==> config.mk <==
export PLATFORM = asap7
export DESIGN_NAME = muxn_scan_flat
export DESIGN_NICKNAME = d
export VERILOG_FILES = /design/src/rtl/muxn_scan_pkg.sv /design/src/rtl/muxn_scan_if.sv /design/src/rtl/muxn_scan_dwell_timer.sv /design/src/rtl/muxn_scan.sv /design/src/flat_wrapper.sv
export SDC_FILE = /design/constraint.sdc
export NUM_CORES = 1
export LEC_CHECK = 0
export BUFFER_PORTS_ARGS = -buffer_cell BUFx3_ASAP7_75t_R
export CELL_PAD_IN_SITES_DETAIL_PLACEMENT = 1
export CELL_PAD_IN_SITES_GLOBAL_PLACEMENT = 2
export CORE_ASPECT_RATIO = 1.25
export CORE_MARGIN = 1
export CORE_UTILIZATION = 34
export CORNER = WC
export CTS_CLUSTER_DIAMETER = 8
export DETAILED_ROUTE_END_ITERATION = 7
export HOLD_SLACK_MARGIN = 3.0
export PLACE_DENSITY_LB_ADDON = 0.1
export SYNTH_ARGS = -nofsm -noshare
export SYNTH_HDL_FRONTEND = slang
export SYNTH_SLANG_ARGS = --single-unit
export TNS_END_PERCENT = 1
==> constraint.sdc <==
# times in ps, capacitances in fF
create_clock -name clk -period 676 [get_ports clk]
set_clock_uncertainty 5 [all_clocks]
set_input_delay 135.2 -clock clk [delete_from_list [all_inputs] [get_ports clk]]
set_output_delay 135.2 -clock clk [all_outputs]
set_load 5 [all_outputs]
==> src/rtl/muxn_scan_pkg.sv <==
`default_nettype none
// ============================================================================
//  Module      : muxn_pkg
//  Description : Shared types for the registered N-to-1 scanning multiplexer.
//                mode_t names the two operating modes carried on the 'mode'
//                input (0 = manual channel select, 1 = automatic scan).
//  Revision    : 1.0  initial release
// ============================================================================
package muxn_pkg;

    typedef enum logic {
        MODE_MANUAL = 1'b0,
        MODE_SCAN   = 1'b1
    } mode_t;

endpackage : muxn_pkg
`default_nettype wire

==> src/rtl/muxn_scan_if.sv <==
`default_nettype none
// ============================================================================
//  Module      : muxn_scan_if
//  Description : Bundle of data/control signals between N sampled sources
//                and the scanning multiplexer.
//                Inputs to the mux : din (N*W), sel (SW), mode, dwell, en
//                Outputs of the mux: y (W), ch (SW), valid, wrap
//                master = source/controller side, slave = multiplexer side.
//  Revision    : 1.0  initial release
// ============================================================================
interface muxn_scan_if #(
    parameter int N       = 4,
    parameter int W       = 8,
    parameter int DWELL_W = 8
);
    localparam int SW = $clog2(N);

    logic [N*W-1:0]     din;
    logic [SW-1:0]      sel;
    logic               mode;
    logic [DWELL_W-1:0] dwell;
    logic               en;
    logic [W-1:0]       y;
    logic [SW-1:0]      ch;
    logic               valid;
    logic               wrap;

    modport master (
        output din, sel, mode, dwell, en,
        input  y, ch, valid, wrap
    );

    modport slave (
        input  din, sel, mode, dwell, en,
        output y, ch, valid, wrap
    );

endinterface : muxn_scan_if
`default_nettype wire

==> src/rtl/muxn_scan_dwell_timer.sv <==
`default_nettype none
// ============================================================================
//  Module      : dwell_timer
//  Description : Dwell counter for the channel sequencer.
//                clk     in  system clock
//                n_reset in  asynchronous active-low reset
//                en      in  count one enabled scan cycle
//                clr     in  treat the current count as zero on this edge
//                dwell   in  number of extra cycles to hold each channel
//                tick    out current (possibly cleared) count >= dwell
//  Revision    : 1.0  initial release
// ============================================================================
module dwell_timer #(
    parameter int DWELL_W = 8
) (
    input  wire               clk,
    input  wire               n_reset,
    input  wire               en,
    input  wire               clr,
    input  wire [DWELL_W-1:0] dwell,
    output logic              tick
);

    logic [DWELL_W-1:0] r_cnt;
    logic [DWELL_W-1:0] w_cur;

    // A clear on the same edge as a count means this edge is the first one
    // of a fresh dwell, so the comparison must already see zero.
    assign w_cur = clr ? '0 : r_cnt;
    // >= rather than == so that lowering dwell mid-count ends the dwell on
    // the next enabled edge instead of waiting for the counter to overflow.
    // w_cur < dwell whenever it is incremented, so the +1 cannot overflow.
    assign tick  = (w_cur >= dwell);

    always_ff @(posedge clk or negedge n_reset) begin
        if (!n_reset) begin
            r_cnt <= '0;
        end else if (en) begin
            r_cnt <= tick ? '0 : w_cur + 1'b1;
        end else if (clr) begin
            r_cnt <= '0;
        end
    end

endmodule : dwell_timer
`default_nettype wire

==> src/rtl/muxn_scan.sv <==
`default_nettype none
// ============================================================================
//  Module      : muxn_scan
//  Description : Registered N-to-1 multiplexer with a channel sequencer.
//                clk     in  system clock, rising edge
//                n_reset in  asynchronous active-low reset
//                bus     slave side of muxn_scan_if:
//                        din/sel/mode/dwell/en in, y/ch/valid/wrap out
//                MANUAL: y <= din[sel] on enabled edges (sel >= N gives y=0,
//                valid=0). SCAN: pointer p steps through 0..N-1, holding
//                each channel for dwell+1 enabled edges; wrap pulses on the
//                edge that leaves channel N-1.
//  Revision    : 1.0  initial release
// ============================================================================
module muxn_scan
    import muxn_pkg::*;
#(
    parameter int N       = 4,
    parameter int W       = 8,
    parameter int DWELL_W = 8
) (
    input  wire        clk,
    input  wire        n_reset,
    muxn_scan_if.slave bus
);

    localparam int              SW          = $clog2(N);
    localparam logic [SW:0]     c_n         = (SW+1)'(N);
    localparam logic [SW-1:0]   c_last      = SW'(N-1);
    localparam logic [0:0]      c_st_manual = 1'b0;
    localparam logic [0:0]      c_st_scan   = 1'b1;

    // Channel k of the packed input bus; out-of-range k yields zero, which
    // is exactly what manual mode must output for an invalid select.
    function automatic logic [W-1:0] slice(input logic [N*W-1:0] d,
                                           input logic [SW-1:0]  k);
        logic [W-1:0] r;
        r = '0;
        for (int i = 0; i < N; i++) begin
            if (k == SW'(i)) r = d[i*W +: W];
        end
        return r;
    endfunction

    logic [0:0]    r_state;
    logic [SW-1:0] r_p;
    logic [W-1:0]  r_y;
    logic [SW-1:0] r_ch;
    logic          r_valid;
    logic          r_wrap;

    mode_t         w_mode;
    logic          w_scan;
    logic          w_entry;
    logic          w_sel_ok;
    logic          w_adv;
    logic          w_clr;
    logic          w_tick;

    // The edge is always processed under the mode presented on it; the
    // registered state only serves to spot the MANUAL->SCAN entry edge.
    assign w_mode   = mode_t'(bus.mode);
    assign w_scan   = (w_mode == MODE_SCAN);
    assign w_entry  = w_scan && (r_state == c_st_manual);
    assign w_sel_ok = ({1'b0, bus.sel} < c_n);
    assign w_adv    = w_scan && bus.en;
    // Entering scan restarts the dwell; a valid manual select also parks
    // the counter at zero alongside the pointer.
    assign w_clr    = w_entry || (!w_scan && bus.en && w_sel_ok);

    dwell_timer #(
        .DWELL_W (DWELL_W)
    ) u_timer (
        .clk     (clk),
        .n_reset (n_reset),
        .en      (w_adv),
        .clr     (w_clr),
        .dwell   (bus.dwell),
        .tick    (w_tick)
    );

    always_ff @(posedge clk or negedge n_reset) begin
        if (!n_reset) begin
            r_state <= c_st_manual;
            r_p     <= '0;
            r_y     <= '0;
            r_ch    <= '0;
            r_valid <= 1'b0;
            r_wrap  <= 1'b0;
        end else begin
            r_state <= w_scan ? c_st_scan : c_st_manual;
            r_valid <= 1'b0;
            r_wrap  <= 1'b0;
            if (bus.en) begin
                if (w_scan) begin
                    r_y     <= slice(bus.din, r_p);
                    r_ch    <= r_p;
                    r_valid <= 1'b1;
                    if (w_tick) begin
                        r_p    <= (r_p == c_last) ? '0 : r_p + 1'b1;
                        r_wrap <= (r_p == c_last);
                    end
                end else begin
                    r_y     <= slice(bus.din, bus.sel);
                    r_ch    <= bus.sel;
                    r_valid <= w_sel_ok;
                    if (w_sel_ok) r_p <= bus.sel;
                end
            end
        end
    end

    assign bus.y     = r_y;
    assign bus.ch    = r_ch;
    assign bus.valid = r_valid;
    assign bus.wrap  = r_wrap;

endmodule : muxn_scan
`default_nettype wire

==> src/flat_wrapper.sv <==
// flat-port wrapper written by rule: the top's interface ports become plain ports
module muxn_scan_flat import muxn_pkg::*;
#(
    parameter int N       = 4,
    parameter int W       = 8,
    parameter int DWELL_W = 8
)
  (clk, n_reset, bus_din, bus_sel, bus_mode, bus_dwell, bus_en, bus_y, bus_ch, bus_valid, bus_wrap);
  muxn_scan_if #(.N(N), .W(W), .DWELL_W(DWELL_W)) bus_i ();
  input  wire clk;
  input  wire n_reset;
  input wire logic [$bits(bus_i.din)-1:0] bus_din;
  input wire logic [$bits(bus_i.sel)-1:0] bus_sel;
  input wire logic [$bits(bus_i.mode)-1:0] bus_mode;
  input wire logic [$bits(bus_i.dwell)-1:0] bus_dwell;
  input wire logic [$bits(bus_i.en)-1:0] bus_en;
  output wire logic [$bits(bus_i.y)-1:0] bus_y;
  output wire logic [$bits(bus_i.ch)-1:0] bus_ch;
  output wire logic [$bits(bus_i.valid)-1:0] bus_valid;
  output wire logic [$bits(bus_i.wrap)-1:0] bus_wrap;
  assign bus_i.din = bus_din;
  assign bus_i.sel = bus_sel;
  assign bus_i.mode = bus_mode;
  assign bus_i.dwell = bus_dwell;
  assign bus_i.en = bus_en;
  assign bus_y = bus_i.y;
  assign bus_ch = bus_i.ch;
  assign bus_valid = bus_i.valid;
  assign bus_wrap = bus_i.wrap;
  muxn_scan #(.N(N), .W(W), .DWELL_W(DWELL_W)) u_core (.clk(clk), .n_reset(n_reset), .bus(bus_i));
endmodule
# == Yosys cells after proc, flatten, opt, wreduce, memory -nomap -nowiden ==
# Index checks and enable logic that the tools add are counted.
# classes
addsub,2
mul,0
div,0
order_cmp,1
n_eq_ne,7
n_shift,0
muxes,21
n_bitwise,1
reduce_logical,8
# ops
op,n
$mux W8,12
$add A8 B1 Y8 const B,1
$eq A2 B2 Y1 const B,4
$ge A8 B8 Y1,1
$mux W2,4
$mux W1,5
$eq A2 B1 Y1 const B,2
$logic_not A2 Y1,2
$logic_and A1 B1 Y1,3
$add A2 B1 Y2 const B,1
$ne A2 B1 Y1 const B,1
$reduce_and A2 Y1,1
$logic_not A1 Y1,1
$logic_or A1 B1 Y1,1
$not A1 Y1,1
# word_totals
regBits,23
latch_bits,0
mem_bits_rw,0
romBits,0
output_inout_bits,12
word_cells,47
mem_count,0

# == Depth between registers and ports, before layout ==
# Gate-level depths: netlist (run 1).
# logic_depth
depth_word,8
ltp_mapped,9

# == By module ==
# A second synthesis (run 1) with hierarchy kept.
# hier_totals
cells_unflattened,245
area_unflattened_um2,30.181
# modules_own_cells
mod,n_inst,cells_each,area_per_inst_um2
muxn_scan,1,176,20.543
dwell_timer,1,69,9.637

# == Worst setup path after synthesis (run 1) ==
# Ideal clock, no wire load.
# synth_timing
kind,in2reg
from,input port bus_en
to,register u_core.u_timer.r_cnt[7]
setup_ps,10.9
arrival_time_ps,524.3
required_ps,660.1
slack_ps,135.8
path_stages,9
path_buffers,2
cell_sequence,BUFx4f -> NAND2x2 -> OR3x1 -> OR4x1 -> OR3x1 -> NOR2x1 -> XNOR2x2 -> OA211x2 -> BUFx3
# synth_via
elab_chain_cells,6
elab_cells_between_ends,8
cone_classes,add/sub: 1; order compare: 1; mux: 3; reduce/logical: 3
# synth_lines
item,line_no,rtl
from (decl),flat_wrapper.sv:16,input wire logic [$bits(bus_i.en)-1:0] bus_en;
$logic_and A1 B1 Y1,muxn_scan.sv:69,assign w_clr = w_entry || (!w_scan && bus.en && w_sel_ok);
$logic_or A1 B1 Y1,muxn_scan.sv:69,
$mux W8,muxn_scan_dwell_timer.sv:29,assign w_cur = clr ? '0 : r_cnt;
$add A8 B1 Y8 or $ge A8 B8 Y1 (tied branches),"muxn_scan_dwell_timer.sv:39, muxn_scan_dwell_timer.sv:33",
$mux W8,muxn_scan_dwell_timer.sv:39,r_cnt <= tick ? '0 : w_cur + 1'b1;
$mux W8 (*),muxn_scan_dwell_timer.sv:38,end else if (en) begin
to (signal assigned),muxn_scan_dwell_timer.sv:39,
to (decl),muxn_scan_dwell_timer.sv:24,logic [DWELL_W-1:0] r_cnt;
# Mark *: on every way between the ends. The rest lies on a longest branch, timed or not.
# A chain may end at the register's enable or synchronous reset.

# == Worst setup path in the final report (run 1) ==
# layout_timing
from,register u_core.r_state
to,register u_core.u_timer.r_cnt[7]
# layout_via
elab_chain_cells,7
elab_cells_between_ends,8
cone_classes,add/sub: 1; order compare: 1; mux: 3; bitwise: 1; reduce/logical: 2
# layout_lines
item,line_no,rtl
from (decl),muxn_scan.sv:45,logic [0:0] r_state;
from (signal assigned),muxn_scan.sv:84,r_state <= c_st_manual;
from (signal assigned),muxn_scan.sv:91,r_state <= w_scan ? c_st_scan : c_st_manual;
$not A1 Y1 (*),muxn_scan.sv:64,assign w_entry = w_scan && (r_state == c_st_manual);
$logic_and A1 B1 Y1 (*),muxn_scan.sv:64,
$logic_or A1 B1 Y1 (*),muxn_scan.sv:69,
$mux W8 (*),muxn_scan_dwell_timer.sv:29,
$add A8 B1 Y8 or $ge A8 B8 Y1 (tied branches),"muxn_scan_dwell_timer.sv:39, muxn_scan_dwell_timer.sv:33",
$mux W8,muxn_scan_dwell_timer.sv:39,
$mux W8 (*),muxn_scan_dwell_timer.sv:38,
# Marks and branches as above.

==> out/metrics.cfg, run 1 <==
[floorplan]
initial_utilization_pct=34.5
die_y_um=12.6
rows=39
die_area_um2=133
io_pins=58
coreArea_um2=89.3
die_x_um=10.5

[global_route]
grt_pass1_wl_mm=1.22
overflow=0
grt_max_degree=24
grt_pass1_vias=2612
grt_usage_pct=7.16

[sta]
slew_headroom_pct=45.9
period_share_pct=75.2
timing.fmax_ghz=1.97
worst-slew-pin-transition_ps=173
setup_violations=0
period_needed_ps=508
rsz0062_at_grt=no
hold_violations=0
holdWs_ps=53.3
timing.setup.tns_ps=0
drv_slew=0

[cells_and_area]
multi_input_area_um2=18.5
final_nets=366
area_growth_pct=23.0
final_cell_mix=BUFx3, INVx1, OA211x2, DFFASRHQNx1, TIEHIx1
fin_area_um2=37.8
layout_commonest_cell=BUFx3
fillers=618
drive_gt1_share_pct=45.5
ff_latch_area_um2=8.72
antenna-diode-count=0

[clock_network]
htree_levels=1
cts_resized=0
clk_pin_slew_ps=68
clk_latency_ps=75
cts_buffer_depth=2
cts_made_buffers=3
cts-root-buf=BUFx2
numClockSinks=23
cts_setup_buffers=0
hold_buffers=0
tritoncts=done

[synthesis]
synth_seq_cells=23
yosysSeqAreaShare_pct=28.3
syn_area_um2=30.8
ys.warnings.count=1
synth_top_area_share_pct=28.3
syn_area_per_cell_um2=0.121
ys_types=36
syn_inst=254
async_reset_ff_share_pct=100
synth_ff_type=DFFASRHQNx1
synth_top_cell_by_area=DFFASRHQNx1
yosys-top-cells-area=DFFASRHQNx1, OA211x2, AO21x1, INVx1, AND2x2

[worst_setup_path]
critPathKind=register to register
critPathMaxFanout=5
crit_path_start_kind=register
critical_path_arrival_ps=576
r2r_cells=7
required_ps=744
critPathCaptureType=register

[run_status]
status=complete, no violations

[pwr]
intPower_w=0.0000620
netSwitchingFraction_pct=38.1
power_frac_seq_pct=33.2
pwr-share-comb_pct=48.1
power_switching_w=0.0000384
pwr-share-clk_pct=18.7
vdd_ir_drop_max_mv=0.680
power.density_mw_per_mm2=2660
p_total_w=0.000101
p_leak_nw=386

[min_path]
hold_path_class=input port to asynchronous set/reset pin

[routing]
firstDrtPassIters=2
detail-route-antenna-nets=0
vias=2535
wl_um=770
drcViolationCount=0
wire_per_inst_um=1.94
avgViaCountPerCell=6.39
first_iter_violations=59

[place]
portBuffers=57
gp_congestion=0.548
dp_hpwl_um=604
placed_area_um2=37.4

[flow_run]
cap_viol_max_count=0

-- metrics by stage --
step | utilization (%) | instances | setup WS [ps]
2_1_floorplan | - | 276 | 136
3_3_place_gp | 41.9 | 393 | 102
3_5_place_dp | 41.9 | 393 | 95.6
4_1_cts | 42.4 | 397 | 168
5_1_grt | 42.4 | 397 | 154
6_report | 42.4 | 397 | 168
-- layer usage --
metal | global-route usage (%) | routed length (µm) | vias up
M1 | - | - | 997
M2 | 15.0 | 293 | 1404
M3 | 15.4 | 395 | 100
M4 | 1.56 | 45 | 34
M5 | 2.72 | 36 | 0
M6 | 0 | 0 | 0
M7 | 0 | 0 | -
-- power groups by stage --
stage / sequential [W] / clock [W] / combinational, W
floorplan: 0.0000318 / 0 / 0.0000383
global placement: 0.0000343 / 0 / 0.0000489
detailed placement: 0.0000343 / 0 / 0.0000489
CTS: 0.0000336 / 0.0000191 / 0.0000490
global route: 0.0000340 / 0.0000199 / 0.0000511
finish: 0.0000335 / 0.0000188 / 0.0000485
-- critical path, stage by stage (launching register included) --
cell and delay, ps:
DFFASRHQNx1 121, AND2x2 49, AO21x1 56, OR4x1 77
OR3x1 64, NOR2x1 23, XNOR2x2 56, OA211x2 53
-- state kept, by name, indices dropped and copies added, names as in the netlist --
register and cells:
u_core.r_p 2, u_core.bus.wrap 1, u_core.bus.ch 2, u_core.bus.y 8
u_core.r_state 1, u_core.bus.valid 1, u_core.u_timer.r_cnt 8
-- cells in the mapped netlist, types with 2 or more instances --
cell,number
INVx1,36
OA211x2,29
DFFASRHQNx1,23
AO21x1,22
AND2x2,16
NAND2x1,16
BUFx2,14
OA21x2,10
OR3x1,10
AND3x1,9
OR2x2,9
NOR2x1,6
OAI21x1,6
AO221x1,5
AOI21x1,4
BUFx3,4
AOI211x1,3
OAI22x1,3
XNOR2x2,3
AO32x1,2
AOI221x1,2
BUFx6f,2
INVx2,2
NAND2x2,2
OA222x2,2
OA22x2,2
OR4x1,2
XOR2x2,2
-- path summary, 6_finish.rpt --
check / from / to / slack (ps)
setup / recovery: u_core.r_state / u_core.u_timer.r_cnt[7] / 168
hold / removal: n_reset / u_core.u_timer.r_cnt[4] / 53
setup reg to reg: u_core.r_state / u_core.u_timer.r_cnt[7] / 168
hold reg to reg: u_core.bus.y[6] / u_core.bus.y[6] / 76
max in group asynchronous: n_reset / u_core.r_p[0] / 577
min in group clk: bus_en / u_core.bus.valid / 55
-- logic make-up (layout without fill, tap and decap cells) --
group,after synthesis,after routing,share of synthesized area [%]
AOI/OAI and AO/OA,94,94,36.4
DFF,23,23,28.3
adders and majority gates,1,1,0.427
xor gates and xnor gates,5,5,2.61
buffers and inverters,59,102,11.3
other,1,23,0.142
and+or+nand+nor,71,71,20.8
-- cell type report --
cell class              count  area share (%)
clock buffers               4            1.12
inverters                  38            4.47
multi-input cells         171            49.0
flip-flops and latches     23            23.0
well taps                  78            6.01
tie cells                  23            2.66
repair buffers             60            13.8
Power figures use the tool's default switching activity.
==> run 2, diff against run 1 <==
==> constraint.sdc (replaced) <==
# times in ps, capacitances in fF
create_clock -name clk -period 480 [get_ports clk]
set_clock_uncertainty 5 [all_clocks]
set_input_delay 96 -clock clk [delete_from_list [all_inputs] [get_ports clk]]
set_output_delay 96 -clock clk [all_outputs]
set_load 5 [all_outputs]
==> out/metrics.cfg, run 2 (same netlist as run 1, synthesis figures left out) <==
[worst_setup_path]
critPathCaptureType=register
crit_path_start_kind=register
critPathMaxFanout=4  ; -1
critPathKind=register to register
required_ps=529  ; -216 ps
r2r_cells=8  ; +1
critical_path_arrival_ps=515  ; -61 ps

[global_route]
grt_pass1_wl_mm=1.27  ; +4.0%
grt_max_degree=24  ; unchanged
grt_usage_pct=7.44  ; +0.28 points
grt_pass1_vias=2699  ; +3.3%
overflow=0  ; unchanged

[floorplan]
coreArea_um2=89.3  ; unchanged
die_x_um=10.5  ; unchanged
io_pins=58  ; unchanged
die_y_um=12.6  ; unchanged
rows=39  ; unchanged
die_area_um2=133  ; unchanged
initial_utilization_pct=34.5  ; unchanged

[sta]
timing.setup.tns_ps=0  ; unchanged
hold_violations=0  ; unchanged
worst-slew-pin-transition_ps=121  ; -52.6 ps
slew_headroom_pct=62.3  ; +16 points
worst_slack_ps=13.2  ; -155 ps
period_share_pct=97.2  ; +22 points
rsz0062_at_grt=no
setup_violations=0  ; unchanged
period_needed_ps=467  ; -41.4 ps
timing.fmax_ghz=2.14  ; +8.9%
drv_slew=0  ; unchanged

[place]
portBuffers=57  ; unchanged
gp_congestion=0.537  ; -2.1%
dp_hpwl_um=634  ; +5.0%
dp.cells=417  ; +6.1%
pre_cts_slack_ps=-5.51  ; -101 ps

[run_status]
status=complete, no violations

[pwr]
power.density_mw_per_mm2=3650  ; +37%
p_total_w=0.000145  ; +44%
vdd_ir_drop_max_mv=0.893  ; +31%
p_leak_nw=419  ; +8.6%

[cells_and_area]
reg_top3=u_core.bus.y: 8 flops, u_core.u_timer.r_cnt: 8 flops
final_cells=421  ; +6.0%
layout_commonest_cell=BUFx3
area_growth_pct=29.1
fillers=654  ; +5.8%
drive_gt1_share_pct=49.6  ; +4.1 points
final_nets=390  ; +6.6%
antenna-diode-count=0  ; unchanged
final_cell_mix=BUFx3, INVx1, OA211x2, BUFx2

[routing]
wire_per_inst_um=1.87  ; -3.6%
first_iter_violations=92  ; +56%
m3_length_um=408  ; +3.3%
firstDrtPassIters=3  ; +1
drcViolationCount=0  ; unchanged
wirelength_m2_um=299  ; +2.0%
routed-wl-m4_um=45  ; unchanged
detail-route-antenna-nets=0  ; unchanged
wl_um=787  ; +2.2%
vias=2635  ; +3.9%
avgViaCountPerCell=6.26  ; -2.0%

[min_path]
hold-path-cell-count=1
hold_path_class=input port to register

[clock_network]
htree_levels=1  ; unchanged
cts_resized=0  ; unchanged
cts_buffer_depth=2  ; unchanged
cts-root-buf=BUFx2
cts_setup_buffers=0  ; unchanged
hold_buffers=0  ; unchanged
clk_latency_ps=76  ; about the same
clk_pin_slew_ps=64  ; -4 ps
numClockSinks=23  ; unchanged
cts_made_buffers=3  ; unchanged
tritoncts=done

[flow_run]
cap_viol_max_count=0  ; unchanged

run 2: path summary, 6_finish.rpt:
kind / start / endpoint / slack [ps]
min in group asynchronous: n_reset / u_core.u_timer.r_cnt[6] / 10
max in group asynchronous: n_reset / u_core.r_state / 419
setup / recovery: u_core.r_state / u_core.u_timer.r_cnt[2] / 13
hold / removal: bus_en / u_core.bus.valid / 9
hold reg to reg: u_core.bus.y[6] / u_core.bus.y[6] / 75
setup reg to reg: u_core.r_state / u_core.u_timer.r_cnt[2] / 13
run 2: metrics by stage:
| step | area, µm² | hold WS, ps | util [%] |
|---|---|---|---|
| 6_report | 39.7 | 9.40 | 44.5 |
| 3_5_place_dp | 39.3 | 76.9 | 44.0 |
| 3_3_place_gp | 39.3 | 77.1 | 44.0 |
| 5_1_grt | 39.7 | 4.67 | 44.5 |
| 4_1_cts | 39.7 | 8.61 | 44.5 |
| 2_1_floorplan | 31.7 | 62.8 | - |
run 2: critical path: stages, from the launching register on:
cell	delay, ps
DFFASRHQNx1	118
AND2x2	50
AO21x2	42
BUFx3	33
AO21x1	34
OA221x2	63
BUFx2	40
AOI211x1	23
OA21x2	36
run 2: power by group:
group | internal [W] | switching (W) | leakage [nW]
sequential | 0.0000407 | 0.00000408 | 52.0
combinational | 0.0000372 | 0.0000359 | 360
clock | 0.0000119 | 0.0000147 | 7.07
run 2: final cells by class:
cell class	instances	area, µm²	area share, %
multi-input combinational	171	18.5	46.7
sequential	23	8.72	22.0
timing repair buffer	84	7.06	17.8
tap	78	2.27	5.73
inverter	38	1.69	4.26
tie	23	1.01	2.53
clock buffer	4	0.423	1.06
run 2: layer usage:
metal	up-vias	part of all wire [%]	track usage, %
M7	-	0	0
M4	35	5.7	1.90
M6	0	0	0
M3	109	52	16.1
M2	1446	38	15.3
M5	0	4.3	2.79
M1	1045	-	-
==> run 3, diff against run 2 <==
--- a/config.mk
+++ b/config.mk
@@ -8,7 +8,6 @@
 export BUFFER_PORTS_ARGS = -buffer_cell BUFx3_ASAP7_75t_R
 export CELL_PAD_IN_SITES_DETAIL_PLACEMENT = 1
 export CELL_PAD_IN_SITES_GLOBAL_PLACEMENT = 2
-export CORE_ASPECT_RATIO = 1.25
 export CORE_MARGIN = 1
 export CORE_UTILIZATION = 34
 export CORNER = WC
==> out/metrics.cfg, run 3 (same netlist as run 1, synthesis figures left out) <==
[place]
placed_area_um2=39.5  ; +0.41%
gp_congestion=0.550  ; +2.5%
portBuffers=57  ; unchanged
dp_hpwl_um=619  ; -2.3%

[clock_network]
cts_resized=0  ; unchanged
cts_buffer_depth=2  ; unchanged
tritoncts=done
numClockSinks=23  ; unchanged
clk_pin_slew_ps=66  ; +3 ps
cts_made_buffers=3  ; unchanged
htree_levels=1  ; unchanged
clk_latency_ps=74  ; -2 ps
cts-root-buf=BUFx2

[floorplan]
io_pins=58  ; unchanged
die_area_um2=133  ; -0.16%
coreArea_um2=86.8  ; -2.8%
rows=34  ; -13%
die_x_um=11.5  ; +9.6%
initial_utilization_pct=35.5  ; +1.0 points
die_y_um=11.5  ; -8.9%

[pwr]
vdd_ir_drop_max_mv=1.52  ; +70%
p_leak_nw=431  ; +2.8%
power.density_mw_per_mm2=3630  ; -0.61%

[worst_setup_path]
critPathKind=register to register
critPathMaxFanout=3  ; -1
cp_cell_sequence=AND2x2, AO21x2, OR4x1, OR3x1, NOR2x1, XNOR2x2, OA211x2
critPathCaptureType=register
required_ps=550  ; +22 ps
r2r_slack_ps=14  ; about the same
cp_num_buf_inv=0  ; -2
path_delay_family=simple AND/OR/NAND/NOR gates
crit_path_start_kind=register
critical_path_arrival_ps=536  ; +20 ps
slowest_stage=DFFASRHQNx1
crit_path_max_incr_delay_ps=119  ; about the same

[min_path]
hold_path_class=input port to asynchronous set/reset pin

[cells_and_area]
reg_top3=u_core.bus.y: 8 flops, u_core.u_timer.r_cnt: 8 flops
final_core_util_pct=46.1  ; +1.6 points
antenna-diode-count=0  ; unchanged
area_growth_pct=30.1
drive_gt1_share_pct=50.7  ; +1.1 points
final_cell_mix=BUFx3, INVx1, BUFx2, OA211x2
final_nets=398  ; +2.1%
layout_commonest_cell=BUFx3
fin_area_um2=40.0  ; +0.77%

[sta]
worst-slew-pin-transition_ps=121  ; +0.866 ps
period_share_pct=97.0  ; -0.23 points
rsz0062_at_grt=no
slew_headroom_pct=62.1  ; -0.27 points
drv_slew=0  ; unchanged
timing.setup.tns_ps=0  ; unchanged
period_needed_ps=466  ; -1.10 ps
timing.fmax_ghz=2.15  ; +0.24%
setup_violations=0  ; unchanged
hold_violations=0  ; unchanged

[global_route]
grt_max_degree=24  ; unchanged
grt_pass1_wl_mm=1.25  ; -2.1%
overflow=0  ; unchanged
grt_usage_pct=7.11  ; -0.33 points
grt_pass1_vias=2659  ; -1.5%

[routing]
wirelength_m2_um=325  ; +8.7%
wl_um=764  ; -2.9%
detail-route-antenna-nets=0  ; unchanged
firstDrtPassIters=4  ; +1
vias=2635  ; unchanged
avgViaCountPerCell=6.29  ; +0.48%
m3_length_um=346  ; -15%
wire_per_inst_um=1.82  ; -2.5%
drcViolationCount=0  ; unchanged
routed-wl-m4_um=54  ; +20%
first_iter_violations=71  ; -23%

[flow_run]
cap_viol_max_count=0  ; unchanged

[run_status]
status=complete, no violations

run 3: cell types whose count changed in the layout (fill, tap and decap cells not counted), sizes merged:
cell / previous run / this run
BUF: 88 / 96
run 3: stage by stage:
stage	power (W)	std cells	worst slack [ps]	hold WS, ps
after global routing	0.000151	419	1.51	9.99
after global placement	0.000121	413	-3.99	76.8
after CTS	0.000146	417	12.8	12.9
after detailed placement	0.000121	413	-9.18	78.1
final	0.000145	419	14.3	11.1
after floorplan	0.0000987	276	-16.8	62.8
run 3: per-layer routing:
metal	vias up	global-route usage, %	part of all wire [%]
M1	1061	-	-
M7	-	0	0
M5	0	2.07	4.8
M4	32	1.88	7.1
M3	126	13.6	45
M6	0	0	0
M2	1416	17.1	43
run 3: worst register-to-register path: stages, from the launching register on:
cell	delay (ps)
DFFASRHQNx1	119
AND2x2	51
AO21x2	42
OR4x1	65
OR3x1	59
NOR2x1	23
XNOR2x2	54
OA211x2	52
run 3: cell type report:
type / count / area [µm²]
Tie cell: 23 / 1.01
Multi-Input combinational cell: 171 / 18.5
Sequential cell: 23 / 8.72
Clock buffer: 4 / 0.423
Timing Repair Buffer: 92 / 7.65
Tap cell: 68 / 1.98
Fill cell: 638 / 46.7
Inverter: 38 / 1.69
run 3: final timing paths:
path                                       from                       to  cells past startpoint
max in group asynchronous               n_reset          u_core.bus.y[6]                      1
worst max-delay path             u_core.r_state  u_core.u_timer.r_cnt[7]                      7
worst max register to register   u_core.r_state  u_core.u_timer.r_cnt[7]                      7
worst min-delay path                    n_reset  u_core.u_timer.r_cnt[6]                      1
min in group clk                       bus_mode           u_core.r_state                      1
worst min register to register  u_core.bus.y[6]          u_core.bus.y[6]                      1
run 3: repair_timing:
item,4_1_cts,5_1_grt
setup buffers,0,2
setup endpoints to repair,0,1
hold buffers,0,0
run 3: report_power, final:
group          internal [W]  switching [W]  total (W)
logic             0.0000379      0.0000365  0.0000747
registers         0.0000407     0.00000366  0.0000444
clock network     0.0000119      0.0000141  0.0000260
